**config.mk**
```make
export PLATFORM = ihp-sg13g2
export DESIGN_NAME = hash_nonce_scheduler
export DESIGN_NICKNAME = d
export VERILOG_FILES = /design/src/rtl/hash_sched_pkg.sv /design/src/rtl/hash_target_cmp.sv /design/src/rtl/hash_nonce_scheduler.sv
export SDC_FILE = /design/constraint.sdc
export NUM_CORES = 1
export LEC_CHECK = 0
export ABC_AREA = 0
export BUFFER_PORTS_ARGS = -buffer_cell sg13g2_buf_4
export CAP_MARGIN = 15
export CORE_ASPECT_RATIO = 1.1
export CORE_UTILIZATION = 52
export CTS_CLUSTER_SIZE = 6
export DETAILED_ROUTE_END_ITERATION = 8
export PLACE_DENSITY = 0.83
export SLEW_MARGIN = 10
export SYNTH_ARGS = -nofsm -noshare
export SYNTH_HDL_FRONTEND = slang
export SYNTH_SLANG_ARGS = --single-unit
```
**constraint.sdc**
```tcl
create_clock -name clk -period 1.9 [get_ports clk]
set_input_delay 0.38 -clock clk [delete_from_list [all_inputs] [get_ports clk]]
set_output_delay 0.38 -clock clk [all_outputs]
set_load 0.02 [all_outputs]
```
**src/rtl/hash_sched_pkg.sv**
```systemverilog
// hash_sched_pkg
// Shared definitions for the nonce scheduler and its qualify comparator:
//   - sched_state_t : scheduler FSM state encoding
//   - NONCE_W, BLOCK_BYTES, PAYLOAD_BYTES, NONCE_BYTE0 : block geometry
//   - NONCE_LIMIT   : last nonce of the search space (no wrap past it)
//   - nonce_to_bytes: places a nonce MSB-first into core block bytes 12..15
package hash_sched_pkg;

    localparam int NONCE_W       = 32;
    localparam int BLOCK_BYTES   = 16;
    localparam int PAYLOAD_BYTES = 12;
    localparam int NONCE_BYTE0   = 12;

    localparam logic [NONCE_W-1:0] NONCE_LIMIT = 32'hFFFF_FFFF;

    typedef enum logic [2:0] {
        IDLE  = 3'd0,
        ISSUE = 3'd1,
        WAIT  = 3'd2,
        CHECK = 3'd3,
        DONE  = 3'd4
    } sched_state_t;

    // Byte 12 of the block is the most significant nonce byte, and byte i
    // lives at bits [8i+7:8i], so the nonce appears byte-reversed in the bus.
    function automatic logic [8*(BLOCK_BYTES-NONCE_BYTE0)-1:0] nonce_to_bytes(
        input logic [NONCE_W-1:0] nonce
    );
        return {nonce[7:0], nonce[15:8], nonce[23:16], nonce[31:24]};
    endfunction

endpackage

```
**src/rtl/hash_target_cmp.sv**
```systemverilog
// hash_target_cmp
// Combinational difficulty check for one core result.
// A hash qualifies when both of its first two bytes are strictly below the
// target; the third byte does not take part. A target of zero never qualifies.
// Ports:
//   core_hash [23:0] in  : {byte0, byte1, byte2} of the core result
//   target    [7:0]  in  : difficulty threshold
//   qualify          out : 1 when the hash meets the target
module hash_target_cmp (
    input  logic [23:0] core_hash,
    input  logic [7:0]  target,
    output logic        qualify
);

    assign qualify = (core_hash[23:16] < target) && (core_hash[15:8] < target);

endmodule

```
**src/rtl/hash_nonce_scheduler.sv**
```systemverilog
// hash_nonce_scheduler
// Drives a single 16-byte -> 24-bit hash core one nonce at a time, starting
// from nonce_start, and stops on the first hash that meets the target or
// after nonce 32'hFFFF_FFFF has been tried.
//
// Optional build macro: HASH_SCHED_STATS_EN
//   defined   : tries is a live saturating count of issued nonces
//   undefined : no counter is built and tries reads 0
//
// Ports:
//   clk, reset          : rising-edge clock, synchronous active-high reset
//   start, abort        : begin a search (IDLE only) / cancel a search
//   payload[95:0]       : block bytes 0..11, latched on start
//   nonce_start[31:0]   : first nonce, latched on start
//   target[7:0]         : difficulty, latched on start
//   busy, done, found   : status; done is a one-cycle pulse
//   nonce_out, hash_out : winning (or last tried) nonce and its hash
//   tries[31:0]         : nonces issued since the last start
//   core_block, core_en : hash core input bus and evaluate strobe
//   core_hash[23:0]     : hash core result, valid CORE_LAT cycles after core_en
module hash_nonce_scheduler #(
    parameter int CORE_LAT = 1
) (
    input  logic         clk,
    input  logic         reset,
    input  logic         start,
    input  logic         abort,
    input  logic [95:0]  payload,
    input  logic [31:0]  nonce_start,
    input  logic [7:0]   target,
    output logic         busy,
    output logic         done,
    output logic         found,
    output logic [31:0]  nonce_out,
    output logic [23:0]  hash_out,
    output logic [31:0]  tries,
    output logic [127:0] core_block,
    output logic         core_en,
    input  logic [23:0]  core_hash
);

    import hash_sched_pkg::*;

    localparam logic [3:0] WAIT_LOAD = 4'(CORE_LAT);

    sched_state_t               state_r;
    sched_state_t               state_nxt_s;
    logic [8*PAYLOAD_BYTES-1:0] payload_r;
    logic [7:0]                 target_r;
    logic [NONCE_W-1:0]         nonce_r;
    logic [NONCE_W-1:0]         nonce_out_r;
    logic [23:0]                hash_out_r;
    logic [3:0]                 wait_cnt_r;
    logic                       busy_r;
    logic                       done_r;
    logic                       found_r;
    logic                       core_en_r;
    logic                       qualify_s;
    logic                       start_acc_s;
    logic                       abort_acc_s;
    logic                       at_limit_s;

    hash_target_cmp u_cmp (
        .core_hash (core_hash),
        .target    (target_r),
        .qualify   (qualify_s)
    );

    assign start_acc_s = (state_r == IDLE) && start;
    assign abort_acc_s = (state_r != IDLE) && abort;
    assign at_limit_s  = (nonce_r == NONCE_LIMIT);

    // Next-state logic; abort wins over every other transition out of a busy state.
    always_comb begin
        state_nxt_s = state_r;
        case (state_r)
            IDLE: begin
                if (start) begin
                    state_nxt_s = ISSUE;
                end else begin
                    state_nxt_s = IDLE;
                end
            end
            ISSUE: begin
                if (abort) begin
                    state_nxt_s = IDLE;
                end else begin
                    state_nxt_s = WAIT;
                end
            end
            WAIT: begin
                if (abort) begin
                    state_nxt_s = IDLE;
                end else if (wait_cnt_r <= 4'd1) begin
                    state_nxt_s = CHECK;
                end else begin
                    state_nxt_s = WAIT;
                end
            end
            CHECK: begin
                if (abort) begin
                    state_nxt_s = IDLE;
                end else if (qualify_s || at_limit_s) begin
                    state_nxt_s = DONE;
                end else begin
                    state_nxt_s = ISSUE;
                end
            end
            DONE: begin
                state_nxt_s = IDLE;
            end
            default: begin
                state_nxt_s = IDLE;
            end
        endcase
    end

    // State register plus status outputs registered from the next state so
    // they line up with the state they describe.
    always_ff @(posedge clk) begin
        if (reset) begin
            state_r   <= IDLE;
            busy_r    <= 1'b0;
            done_r    <= 1'b0;
            core_en_r <= 1'b0;
        end else begin
            state_r   <= state_nxt_s;
            busy_r    <= (state_nxt_s != IDLE);
            done_r    <= (state_nxt_s == DONE);
            core_en_r <= (state_nxt_s == ISSUE);
        end
    end

    // WAIT dwell counter: loaded during ISSUE so WAIT lasts exactly CORE_LAT cycles.
    always_ff @(posedge clk) begin
        if (reset) begin
            wait_cnt_r <= 4'd0;
        end else if (state_r == ISSUE) begin
            wait_cnt_r <= WAIT_LOAD;
        end else if ((state_r == WAIT) && (wait_cnt_r != 4'd0)) begin
            wait_cnt_r <= wait_cnt_r - 4'd1;
        end else begin
            wait_cnt_r <= wait_cnt_r;
        end
    end

    // Search datapath: operand latch on start, result capture in CHECK.
    // An abort skips the CHECK capture so results keep their previous values.
    always_ff @(posedge clk) begin
        if (reset) begin
            payload_r   <= '0;
            target_r    <= 8'd0;
            nonce_r     <= 32'd0;
            nonce_out_r <= 32'd0;
            hash_out_r  <= 24'd0;
            found_r     <= 1'b0;
        end else if (start_acc_s) begin
            payload_r   <= payload;
            target_r    <= target;
            nonce_r     <= nonce_start;
            nonce_out_r <= 32'd0;
            hash_out_r  <= 24'd0;
            found_r     <= 1'b0;
        end else if (abort_acc_s) begin
            found_r     <= 1'b0;
        end else if (state_r == CHECK) begin
            nonce_out_r <= nonce_r;
            hash_out_r  <= core_hash;
            found_r     <= qualify_s;
            // The last nonce of the space is never incremented past.
            if (!qualify_s && !at_limit_s) begin
                nonce_r <= nonce_r + 32'd1;
            end else begin
                nonce_r <= nonce_r;
            end
        end else begin
            nonce_r     <= nonce_r;
        end
    end

`ifdef HASH_SCHED_STATS_EN
    logic [31:0] tries_r;

    // Issued-nonce counter; counts every ISSUE cycle and sticks at all-ones.
    always_ff @(posedge clk) begin
        if (reset) begin
            tries_r <= 32'd0;
        end else if (start_acc_s) begin
            tries_r <= 32'd0;
        end else if ((state_r == ISSUE) && (tries_r != 32'hFFFF_FFFF)) begin
            tries_r <= tries_r + 32'd1;
        end else begin
            tries_r <= tries_r;
        end
    end

    assign tries = tries_r;
`else
    assign tries = 32'd0;
`endif

    assign busy       = busy_r;
    assign done       = done_r;
    assign found      = found_r;
    assign nonce_out  = nonce_out_r;
    assign hash_out   = hash_out_r;
    assign core_en    = core_en_r;
    assign core_block = {nonce_to_bytes(nonce_r), payload_r};

endmodule

```
==> results of run 1 <==
==> flip-flops by register name, summed over array words and instances (netlist names) <==
| name | flops |
|---|---|
| target_r | 8 |
| busy | 1 |
| nonce_r | 32 |
| found | 1 |
| core_en | 1 |
| hash_out | 24 |
| wait_cnt_r | 4 |
| state_r | 3 |
| payload_r | 96 |
| nonce_out | 32 |
==> area by class of cell <==
| cell class | instances | area (sq um) |
|---|---|---|
| clock inverter | 1 | 7.26 |
| tie | 234 | 1700 |
| fill | 1440 | 7500 |
| multi-input combinational | 806 | 7030 |
| timing repair buffer | 484 | 6140 |
| inverter | 24 | 132 |
| sequential | 202 | 9900 |
| clock buffer | 49 | 2030 |
==> layer usage <==
layer / global-route usage / wire, um / vias up / part of all wire
Metal5: 0 / 56 / - / 0.0011
Metal4: 0.00296 / 2130 / 6 / 0.043
Metal3: 0.203 / 22100 / 348 / 0.44
Metal2: 0.329 / 25800 / 4612 / 0.52
Metal1: - / - / 5101 / -
==> where the power goes <==
part,switching (W),internal [W]
registers,0.000137,0.00603
clock network,0.00144,0.00339
logic,0.000625,0.000511
==> synthesized netlist by cell type, types with 2 or more instances <==
cell type	instances	area share
sg13g2_nand2_1	347	0.14
sg13g2_dfrbpq_1	202	0.54
sg13g2_a21oi_1	181	0.089
sg13g2_buf_1	102	0.040
sg13g2_nand3_1	54	0.027
sg13g2_o21ai_1	37	0.018
sg13g2_nand4_1	30	0.018
sg13g2_inv_1	23	0.0068
sg13g2_nor2_1	23	0.0091
sg13g2_nor3_1	20	0.0099
sg13g2_nand2b_1	18	0.0089
sg13g2_nor4_1	17	0.010
sg13g2_buf_2	16	0.0079
sg13g2_a221oi_1	13	0.010
sg13g2_nor2b_1	12	0.0059
sg13g2_buf_8	11	0.014
sg13g2_buf_4	9	0.0071
sg13g2_a21o_1	7	0.0048
sg13g2_and3_1	7	0.0048
sg13g2_and4_1	7	0.0055
sg13g2_a22oi_1	5	0.0030
sg13g2_and2_1	5	0.0025
sg13g2_nor3_2	5	0.0045
sg13g2_mux2_1	4	0.0040
sg13g2_or2_1	3	0.0015
sg13g2_nand3b_1	2	0.0014
sg13g2_nor4_2	2	0.0024
sg13g2_or4_1	2	0.0016
==> through the flow <==
stage	hold slack, ps	cells	utilization	power [W]	setup slack (ps)
after CTS	224	1800	0.782	0.0121	252
after floorplan	265	1404	-	0.00673	375
after global routing	216	1800	0.782	0.0124	92.2
final	251	1800	0.782	0.0121	215
after detailed placement	290	1750	0.723	0.00732	81.8
after global placement	285	1750	0.723	0.00729	123
==> kinds of logic after synthesis <==
| family | synth area share |
|---|---|
| other | 0.000791 |
| and+or+nand+nor | 0.252 |
| muxes | 0.00396 |
| xor gates and xnor gates | 0.000791 |
| buffers and inverters | 0.0767 |
| AOI/OAI and AO/OA | 0.127 |
| DFF | 0.539 |
==> how the worst min path moves through the flow <==
stage	from	end	slack, ps
floorplan	wait_cnt_r[3]$_SDFFE_PP0P_	wait_cnt_r[3]$_SDFFE_PP0P_	270
global placement	wait_cnt_r[3]$_SDFFE_PP0P_	wait_cnt_r[3]$_SDFFE_PP0P_	290
detailed placement	nonce_out[31]$_SDFFE_PP0P_	nonce_out[31]$_SDFFE_PP0P_	290
CTS	payload[24]	payload_r[24]$_SDFFE_PP0P_	220
global route	payload[65]	payload_r[65]$_SDFFE_PP0P_	220
finish	payload[24]	payload_r[24]$_SDFFE_PP0P_	250
==> critical path, cell delays in order (launching register included) <==
cell and delay [ps]:
sg13g2_dfrbpq_1 270, sg13g2_nand4_1 230, sg13g2_buf_1 160, sg13g2_nor4_2 220
sg13g2_nand3_1 220, sg13g2_buf_1 220, sg13g2_o21ai_1 130, sg13g2_nand4_1 100
==> out/results.md, run 1 <==
* combined area of all synthesized cells: 18,300 sq um
* beginning of the worst register-to-register path: nonce_r[1]$_SDFFE_PP0P_
* reg2reg end: nonce_r[15]$_SDFFE_PP0P_
* iteration-0 DRC count of the detailed router: 668
* maximum number of buffers from clock root to sink: 3
* Critical Path Sink Type: register
* die area: 49,700 sq um
* height of the die: 232 um
* global-route total usage across every layer: 0.131
* static power due to leakage: 696 nW
* result of the run: finished clean
* Yosys warning total: 1
* final global-route overflow total: 0
* share of cells above drive strength 1: 0.236
* wire per inst: 27.8 um
* Final Hold Viols: 0
* Placement Cell Area: 24,900 sq um
* cell count after synthesis: 1,172
* data required time of the critical path: 2060 ps
* class of the most critical setup path: reg -> reg
* number of port buffers: 351
* Setup Buffers After CTS: 0
* maximum fanout along the worst path: 8
* Gates resized, CTS repair: 0
* number of max-fanout violations in the final report: 0
* crit start category: register
* hold crit path type: in -> reg
* CTS tree: built
* count of cells along the worst register-to-register path: 7
* setup repair after global routing missed its margin: no
* Tapcell Cnt: 0
* maximum resistive drop on vdd: 6.49 mV
* CTS H-Tree Depth: 3
* capturing element of the worst setup path: nonce_r[15]$_SDFFE_PP0P_
* post-route antenna net violation count: 0
* starting density of the core: 0.533
* power per cell area: 451 nW/um^2
* average cell area after synthesis: 15.7 sq um
* worst reg2reg setup slack: 210 ps
* worst setup path start: nonce_r[1]$_SDFFE_PP0P_
* slew at the pin with the worst max-slew slack: 326 ps
* clock slew seen by the registers of the worst setup and hold paths: 20 ps
* total CTS buffers: 43
* number of vias after detailed routing: 10.1k
* Detailed Routing Iterations Pass 1: 4
* mean number of vias per cell: 5.59
* most frequent cells in the layout: 353 x sg13g2_buf_4, 347 x sg13g2_nand2_1, 202 x sg13g2_dfrbpq_1, 202 x sg13g2_tiehi, 181 x sg13g2_a21oi_1
* hold path depth: 3
* die width: 214 um
* overall routed net length: 50.1 mm
* synth unique cells: 36
* number of antenna violations at the first check in global routing: 0
* buffer cell driving the clock tree root: sg13g2_buf_8
* first-pass GRT wire length: 74.9 mm
* I/O pin total: 384
* maximum number of pins on one net before global-route repair: 9
* layout-stage area growth over the synthesis result: 46.8%
* TritonCTS sink count: 202
* fin crit period: 1690 ps
* final-stage net count: 1,959
* sequential fraction of the synthesis area: 0.539
* fraction of the cycle the final worst path needs: 0.887
* max-slew violation count: 0
* count of hold buffers inserted by post-cts repair: 0
* Final TNS setup: 0 ps
* area of the core: 34,400 sq um
* post-detail-place hpwl: 40.6 mm
* achievable frequency: 593 MHz
* Final setup viols: 0
* #FFs+latches synth: 202
* max-capacitance violation count: 0
* Clock Skews: 4.65 ps
* Final Instance Area: 26,900 sq um
* Rows: 51
* Ant. Diodes: 0
* via count of the first global-routing pass: 10.1k
* weighted congestion at the end of routability-driven global placement: 0.623
* prevailing post-synth register cell: sg13g2_dfrbpq_1
* Residual DRC: 0
* Skew-Pair Late Insertion Delay: 300 ps
* commonest non-fill, non-tap cell in the layout: sg13g2_buf_4
* crit path DAT: 1840 ps
* Slew HR: 0.870
Note: power is estimated with default switching activity, not from simulation.
==> run 2: changes to the inputs <==
==> constraint.sdc (replaced) <==
create_clock -name clk -period 1.9 [get_ports clk]
set_input_delay 0 -clock clk [delete_from_list [all_inputs] [get_ports clk]]
set_output_delay 0 -clock clk [all_outputs]
set_load 0.02 [all_outputs]
==> run 2 against run 1 <==
Clock skew increased by 4.5 ps. Via count increased by 17%. First-iteration DRC count increased by 50%. Core utilization increased by 7.9 points. Critical path depth increased by 1. Count of clock-buffer cells in the layout unchanged. Non-clock buffer count increased by 172. Clock power increased by 2%. Worst hold slack got worse by 230 ps. Critical endpoint is now nonce_r[9]$_SDFFE_PP0P_. Largest cell class unchanged.
==> out/results.md, run 2 (synthesized netlist as in run 1, its figures left out) <==
* result of the run: finished clean
* fin crit period: 1780 ps, +89.9 ps
* area of the core: 34,400 sq um, unchanged
* post-route antenna net violation count: 0, unchanged
* fraction of the cycle the final worst path needs: 0.934, +0.0473
* setup repair after global routing missed its margin: no
* die width: 214 um, unchanged
* Detailed Routing Iterations Pass 1: 5, +1
* Critical Path Sink Type: register
* Slew HR: 0.878, +0.00812
* crit-path max cell delay: 380 ps, +110 ps
* height of the die: 232 um, unchanged
* crit start category: register
* register name with the most flops: payload_r
* TritonCTS sink count: 202, unchanged
* total placed cells including tap cells: 1,753, +0.17%
* number of port buffers: 351, unchanged
* crit path DAT: 1960 ps, +120 ps
* most frequent cells in the layout: 353 x sg13g2_buf_4, 347 x sg13g2_nand2_1, 202 x sg13g2_dfrbpq_1, 202 x sg13g2_tiehi, 181 x sg13g2_a21oi_1
* static power due to leakage: 620 nW, -11%
* hold crit path type: in -> reg
* max-slew violation count: 0, unchanged
* max-capacitance violation count: 0, unchanged
* number of max-fanout violations in the final report: 0, unchanged
* clock slew seen by the registers of the worst setup and hold paths: 20 ps, about the same
* Residual DRC: 0, unchanged
* weighted congestion at the end of routability-driven global placement: 0.631, +1.3%
* power per cell area: 424 nW/um^2, -6.0%
* maximum number of buffers from clock root to sink: 3, unchanged
* Skew-Pair Late Insertion Delay: 300 ps, about the same
* Most common cell on crit path: sg13g2_nand4_1
* number of flip-flops under the largest register name: 96, unchanged
* I/O pin total: 384, unchanged
* Final TNS setup: 0 ps, unchanged
* Tapcell Cnt: 0, unchanged
* Critical Path Slowest Stage Cell: sg13g2_dlygate4sd3_1
* overall routed net length: 63.3 mm, +26%
* first-pass GRT wire length: 93.7 mm, +25%
* starting density of the core: 0.533, unchanged
* commonest non-fill, non-tap cell in the layout: sg13g2_buf_4
* achievable frequency: 563 MHz, -5.1%
* total CTS buffers: 43, unchanged
* filler cell count in the final layout: 1,068, -26%
* Final setup viols: 0, unchanged
* final-stage net count: 2,131, +8.8%
* post-detail-place hpwl: 41.1 mm, +1.2%
* ordered list of cells on the worst path: nand4_1 -> nor3_2 -> nand4_1 -> nand2_1 -> a21oi_2 -> a221oi_1 -> nor3_1 -> dlygate4sd3_1
* global-route total usage across every layer: 0.167, +0.0360
* CTS tree: built
* via count of the first global-routing pass: 11.7k, +16%
* iteration-0 DRC count of the detailed router: 1,002, +50%
* Rows: 51, unchanged
* Gates resized, CTS repair: 0, unchanged
* die area: 49,700 sq um, unchanged
* final global-route overflow total: 0, unchanged
* layout-stage area growth over the synthesis result: 61.5%
* mean number of vias per cell: 5.97, +6.8%
* area occupied by multi-input gates: 7030 sq um, unchanged
* slew at the pin with the worst max-slew slack: 306 ps, -20.4 ps
* maximum number of pins on one net before global-route repair: 9, unchanged
* Clock Skews: 9.11 ps, +4.46 ps
* maximum fanout along the worst path: 7, -1
* number of vias after detailed routing: 11.8k, +17%
* number of antenna violations at the first check in global routing: 0, unchanged
* Ant. Diodes: 0, unchanged
* Final Hold Viols: 0, unchanged
* non-filler cells, final: 1,972, +9.6%
* maximum resistive drop on vdd: 5.78 mV, -11%
* wire per inst: 32.1 um, +15%
* class of the most critical setup path: reg -> reg
* buffer cell driving the clock tree root: sg13g2_buf_8
* share of cells above drive strength 1: 0.217, -0.0196
* data required time of the critical path: 2080 ps, +20 ps
* footprint of the flip-flops and latches: 9900 sq um, unchanged
* CTS H-Tree Depth: 3, unchanged
## run 2: layout make-up
| type | count | share of cell area |
|---|---|---|
| sequential | 202 | 0.334 |
| timing repair buffer | 656 | 0.298 |
| multi-input combinational | 806 | 0.237 |
| clock buffer | 49 | 0.0684 |
| tie | 234 | 0.0573 |
| inverter | 24 | 0.00447 |
| clock inverter | 1 | 0.000245 |
## run 2: final timing paths
check	startpoint	endpoint	slack (ps)	cells past startpoint
setup / recovery	nonce_r[2]$_SDFFE_PP0P_	nonce_r[9]$_SDFFE_PP0P_	120	8
hold / removal	nonce_start[18]	nonce_r[18]$_SDFFE_PP0P_	20	4
setup reg to reg	nonce_r[2]$_SDFFE_PP0P_	nonce_r[9]$_SDFFE_PP0P_	120	8
hold reg to reg	nonce_out[15]$_SDFFE_PP0P_	nonce_out[15]$_SDFFE_PP0P_	300	2
## run 2: report_power, final
part | switching, W | internal (W)
clock | 0.00154 | 0.00339
sequential | 0.000141 | 0.00603
combinational | 0.000753 | 0.000695
total | 0.00244 | 0.0101
## run 2: per-layer routing
layer	vias up	track usage	wire length [um]
Metal3	640	0.234	25600
Metal4	7	0.0244	5460
Metal5	-	0	40
Metal2	5696	0.430	32200
Metal1	5436	-	-
## run 2: stage by stage
step	total power, W	setup slack [ps]	utilization	instance area, sq um	hold slack (ps)
3_3_place_gp	0.00729	328	0.723	24900	169
5_1_grt	0.0128	20.9	0.861	29600	8.93
6_report	0.0126	125	0.861	29600	21.2
2_1_floorplan	0.00673	427	-	20000	69.1
3_5_place_dp	0.00732	226	0.723	24900	173
4_1_cts	0.0124	112	0.859	29600	2.08
## run 2: timing repair
action / 4_1_cts / 5_1_grt
hold buffers: 164 / 1
setup endpoints to repair: 0 / 1
hold endpoints to repair: 159 / 1
setup buffers: 0 / 4
## run 2: critical path: cells and delay by family (launching register included)
kind                   cells  cell delay, ps
AND/OR/NAND/NOR            5             780
AO/OA/AOI/OAI              2             240
buffers and inverters      1             380
flip-flops                 1             270
==> run 3: changes to the inputs <==
CORE_ASPECT_RATIO = 1.5   (was 1.1)
PLACE_DENSITY = default   (was 0.83)
PLACE_DENSITY_LB_ADDON = 0.2   (was default)
==> run 3 against run 2 <==
Core utilization shrank 0.53 points. Non-clock buffer count is 5 higher. Register-to-register slack got worse by 50 ps. Design area barely moved. Sequential power barely moved. Count of clock-buffer cells in the layout stayed put. Critical path depth up 1. First-iteration DRC count grew 14%. Fmax down 2.8%. Final cell count increased by 0.25%. Global-route usage down 0.88 points. Combinational power hardly changed. Largest cell class unchanged.
==> out/results.md, run 3 (synthesized netlist as in run 1, its figures left out) <==
* buffer cell driving the clock tree root: sg13g2_buf_8
* wire per inst: 30.7 um, -4.3%
* busiest grt layer: Metal2
* iteration-0 DRC count of the detailed router: 1,145, +14%
* fraction of the cycle the final worst path needs: 0.961, +0.0269
* Most common cell on crit path: sg13g2_nand4_1
* TritonCTS sink count: 202, unchanged
* number of vias after detailed routing: 11.8k, +0.13%
* post-route antenna net violation count: 0, unchanged
* max-capacitance violation count: 0, unchanged
* die width: 188 um, -12%
* Worst Path Buf+Inv: 2, +1
* most frequent cells in the layout: 351 x sg13g2_buf_4, 347 x sg13g2_nand2_1, 202 x sg13g2_dfrbpq_1, 202 x sg13g2_tiehi, 181 x sg13g2_a21oi_1
* mean number of vias per cell: 5.97, -0.13%
* global-route total usage across every layer: 0.158, -0.00884
* number of antenna violations at the first check in global routing: 0, unchanged
* hold path depth: 4, unchanged
* class of the most critical setup path: reg -> reg
* layout-stage area growth over the synthesis result: 61.4%, about the same
* area of the core: 34,600 sq um, +0.57%
* register name with the most flops: payload_r
* first-pass GRT wire length: 89.2 mm, -4.7%
* worst hold path endpoint: nonce_r[16]$_SDFFE_PP0P_
* reg2reg end: nonce_r[5]$_SDFFE_PP0P_
* Ant. Diodes: 0, unchanged
* final-stage net count: 2,136, +0.23%
* Hold Worst Slack: 30.3 ps, +9.10 ps
* starting density of the core: 0.530, -0.00302
* via count of the first global-routing pass: 11.4k, -3.0%
* maximum fanout along the worst path: 8, +1
* maximum number of pins on one net before global-route repair: 9, unchanged
* post-detail-place hpwl: 40.3 mm, -2.0%
* Residual DRC: 0, unchanged
* beginning of the worst register-to-register path: nonce_r[12]$_SDFFE_PP0P_
* height of the die: 265 um, +14%
* Rows: 60, +18%
* Final Instance Area: 29,600 sq um, about the same
* commonest non-fill, non-tap cell in the layout: sg13g2_buf_4
* Critical Path Sink Type: register
* crit path DAT: 2000 ps, +40 ps
* I/O pin total: 384, unchanged
* crit-path max cell delay: 400 ps, +20 ps
* hold wc startpoint: nonce_start[16]
* share of cells above drive strength 1: 0.215, -0.00156
* Slew HR: 0.876, -0.00157
* Critical Path Slowest Stage Cell: sg13g2_dlygate4sd3_1
* Detailed Routing Iterations Pass 1: 5, unchanged
* Placement Cell Area: 24,900 sq um, about the same
* power per cell area: 421 nW/um^2, -0.52%
* GR Metal4 Demand/Resource: 0.00840, -0.0160
* static power due to leakage: 623 nW, +0.44%
* weighted congestion at the end of routability-driven global placement: 0.634, +0.44%
* Crit path max-delay family: simple AND/OR/NAND/NOR gates
* number of flip-flops under the largest register name: 96, unchanged
* maximum number of buffers from clock root to sink: 3, unchanged
* number of port buffers: 351, unchanged
* max-slew violation count: 0, unchanged
* Clock Skews: 13.9 ps, +4.77 ps
* data required time of the critical path: 2070 ps, about the same
* total CTS buffers: 43, unchanged
* crit start category: register
* worst reg2reg setup slack: 70 ps, -50 ps
* result of the run: finished clean
* Power Total: 0.0125 W, -0.58%
* hold crit path type: in -> reg
* overall routed net length: 60.8 mm, -4.0%
* Final setup viols: 0, unchanged
* number of max-fanout violations in the final report: 0, unchanged
* Final Hold Viols: 0, unchanged
* fin crit period: 1830 ps, +51.1 ps
* achievable frequency: 548 MHz, -2.8%
* Metal3 track demand over resource in global routing: 0.216, -0.0174
* CTS H-Tree Depth: 3, unchanged
* ordered list of cells on the worst path: nand4_1 -> nor2_2 -> nand4_1 -> nand2_1 -> a21oi_2 -> buf_1 -> nand2_1 -> nand4_1 -> dlygate4sd3_1
* count of cells along the worst register-to-register path: 9, +1
* CTS tree: built
* clock slew seen by the registers of the worst setup and hold paths: 20 ps, about the same
* Skew-Pair Late Insertion Delay: 300 ps, about the same
* final global-route overflow total: 0, unchanged
* die area: 49,900 sq um, +0.52%
* Tapcell Cnt: 0, unchanged
* slew at the pin with the worst max-slew slack: 310 ps, +3.94 ps
* global-route Metal2 utilization: 0.435, +0.00500
* maximum resistive drop on vdd: 14.6 mV, +150%
[run 3: cell types whose count changed in the layout (fill, tap and decap cells not counted)]
cell and change:
sg13g2_dlygate4sd3_1 -6, sg13g2_buf_4 -2, sg13g2_buf_1 +15, sg13g2_buf_2 -3
sg13g2_nor2_2 +1, sg13g2_buf_8 +1, sg13g2_and2_1 -1, sg13g2_nor2_1 -1
sg13g2_and2_2 +1
[run 3: tightest hold or removal path, stage by stage]
cell            delay, ps
sg13g2_buf_4           60
sg13g2_nor2b_1         70
sg13g2_a21oi_1         80
sg13g2_nand3_1         80
[run 3: power breakdown]
part | internal, W | switching [W]
Combinational | 0.000687 | 0.000750
Sequential | 0.00603 | 0.000131
Clock | 0.00339 | 0.00149
[run 3: worst max-delay path by stage]
stage / startpoint / end / depth (start not counted) / slack, ps
4_1_cts: nonce_r[12]$_SDFFE_PP0P_ / nonce_r[5]$_SDFFE_PP0P_ / 9 / 20
5_1_grt: nonce_r[12]$_SDFFE_PP0P_ / nonce_r[5]$_SDFFE_PP0P_ / 9 / -50
6_report: nonce_r[12]$_SDFFE_PP0P_ / nonce_r[5]$_SDFFE_PP0P_ / 9 / 70
3_3_place_gp: nonce_r[12]$_SDFFE_PP0P_ / nonce_r[22]$_SDFFE_PP0P_ / 8 / 280
3_5_place_dp: nonce_r[12]$_SDFFE_PP0P_ / nonce_r[22]$_SDFFE_PP0P_ / 8 / 200
2_1_floorplan: nonce_r[2]$_SDFFE_PP0P_ / nonce_r[26]$_SDFFE_PP0P_ / 10 / 430
[run 3: through the flow]
| stage | cells | TNS [ps] | util | setup WS, ps |
|---|---|---|---|---|
| after detailed placement | 1754 | 0 | 0.719 | 201 |
| after CTS | 1962 | 0 | 0.852 | 19.8 |
| after floorplan | 1404 | 0 | - | 427 |
| final | 1977 | 0 | 0.856 | 73.9 |
| after global routing | 1977 | -46.9 | 0.856 | -46.9 |
| after global placement | 1754 | 0 | 0.719 | 276 |
[run 3: cell type report]
type	instances	area, sq um
fillers	1119	5000
clock inverters	1	7.26
repair buffers	661	8820
inverters	24	132
flip-flops and latches	202	9900
tie cells	234	1700
clock buffers	49	2030
multi-input cells	806	7030
[run 3: per-layer routing]
layer | routed length (um) | part of all wire | vias up
Metal3 | 24600 | 0.40 | 698
Metal4 | 4720 | 0.078 | 8
Metal5 | 40 | 0.00066 | -
Metal2 | 31400 | 0.52 | 5619
Metal1 | - | - | 5469
[run 3: repair_timing]
item                                    4_1_cts  5_1_grt
setup buffers                                 0       14
endpoints found under the hold margin       157        1
gates resized for setup                       0        2
hold buffers                                158        1
endpoints found under the setup margin        0        8
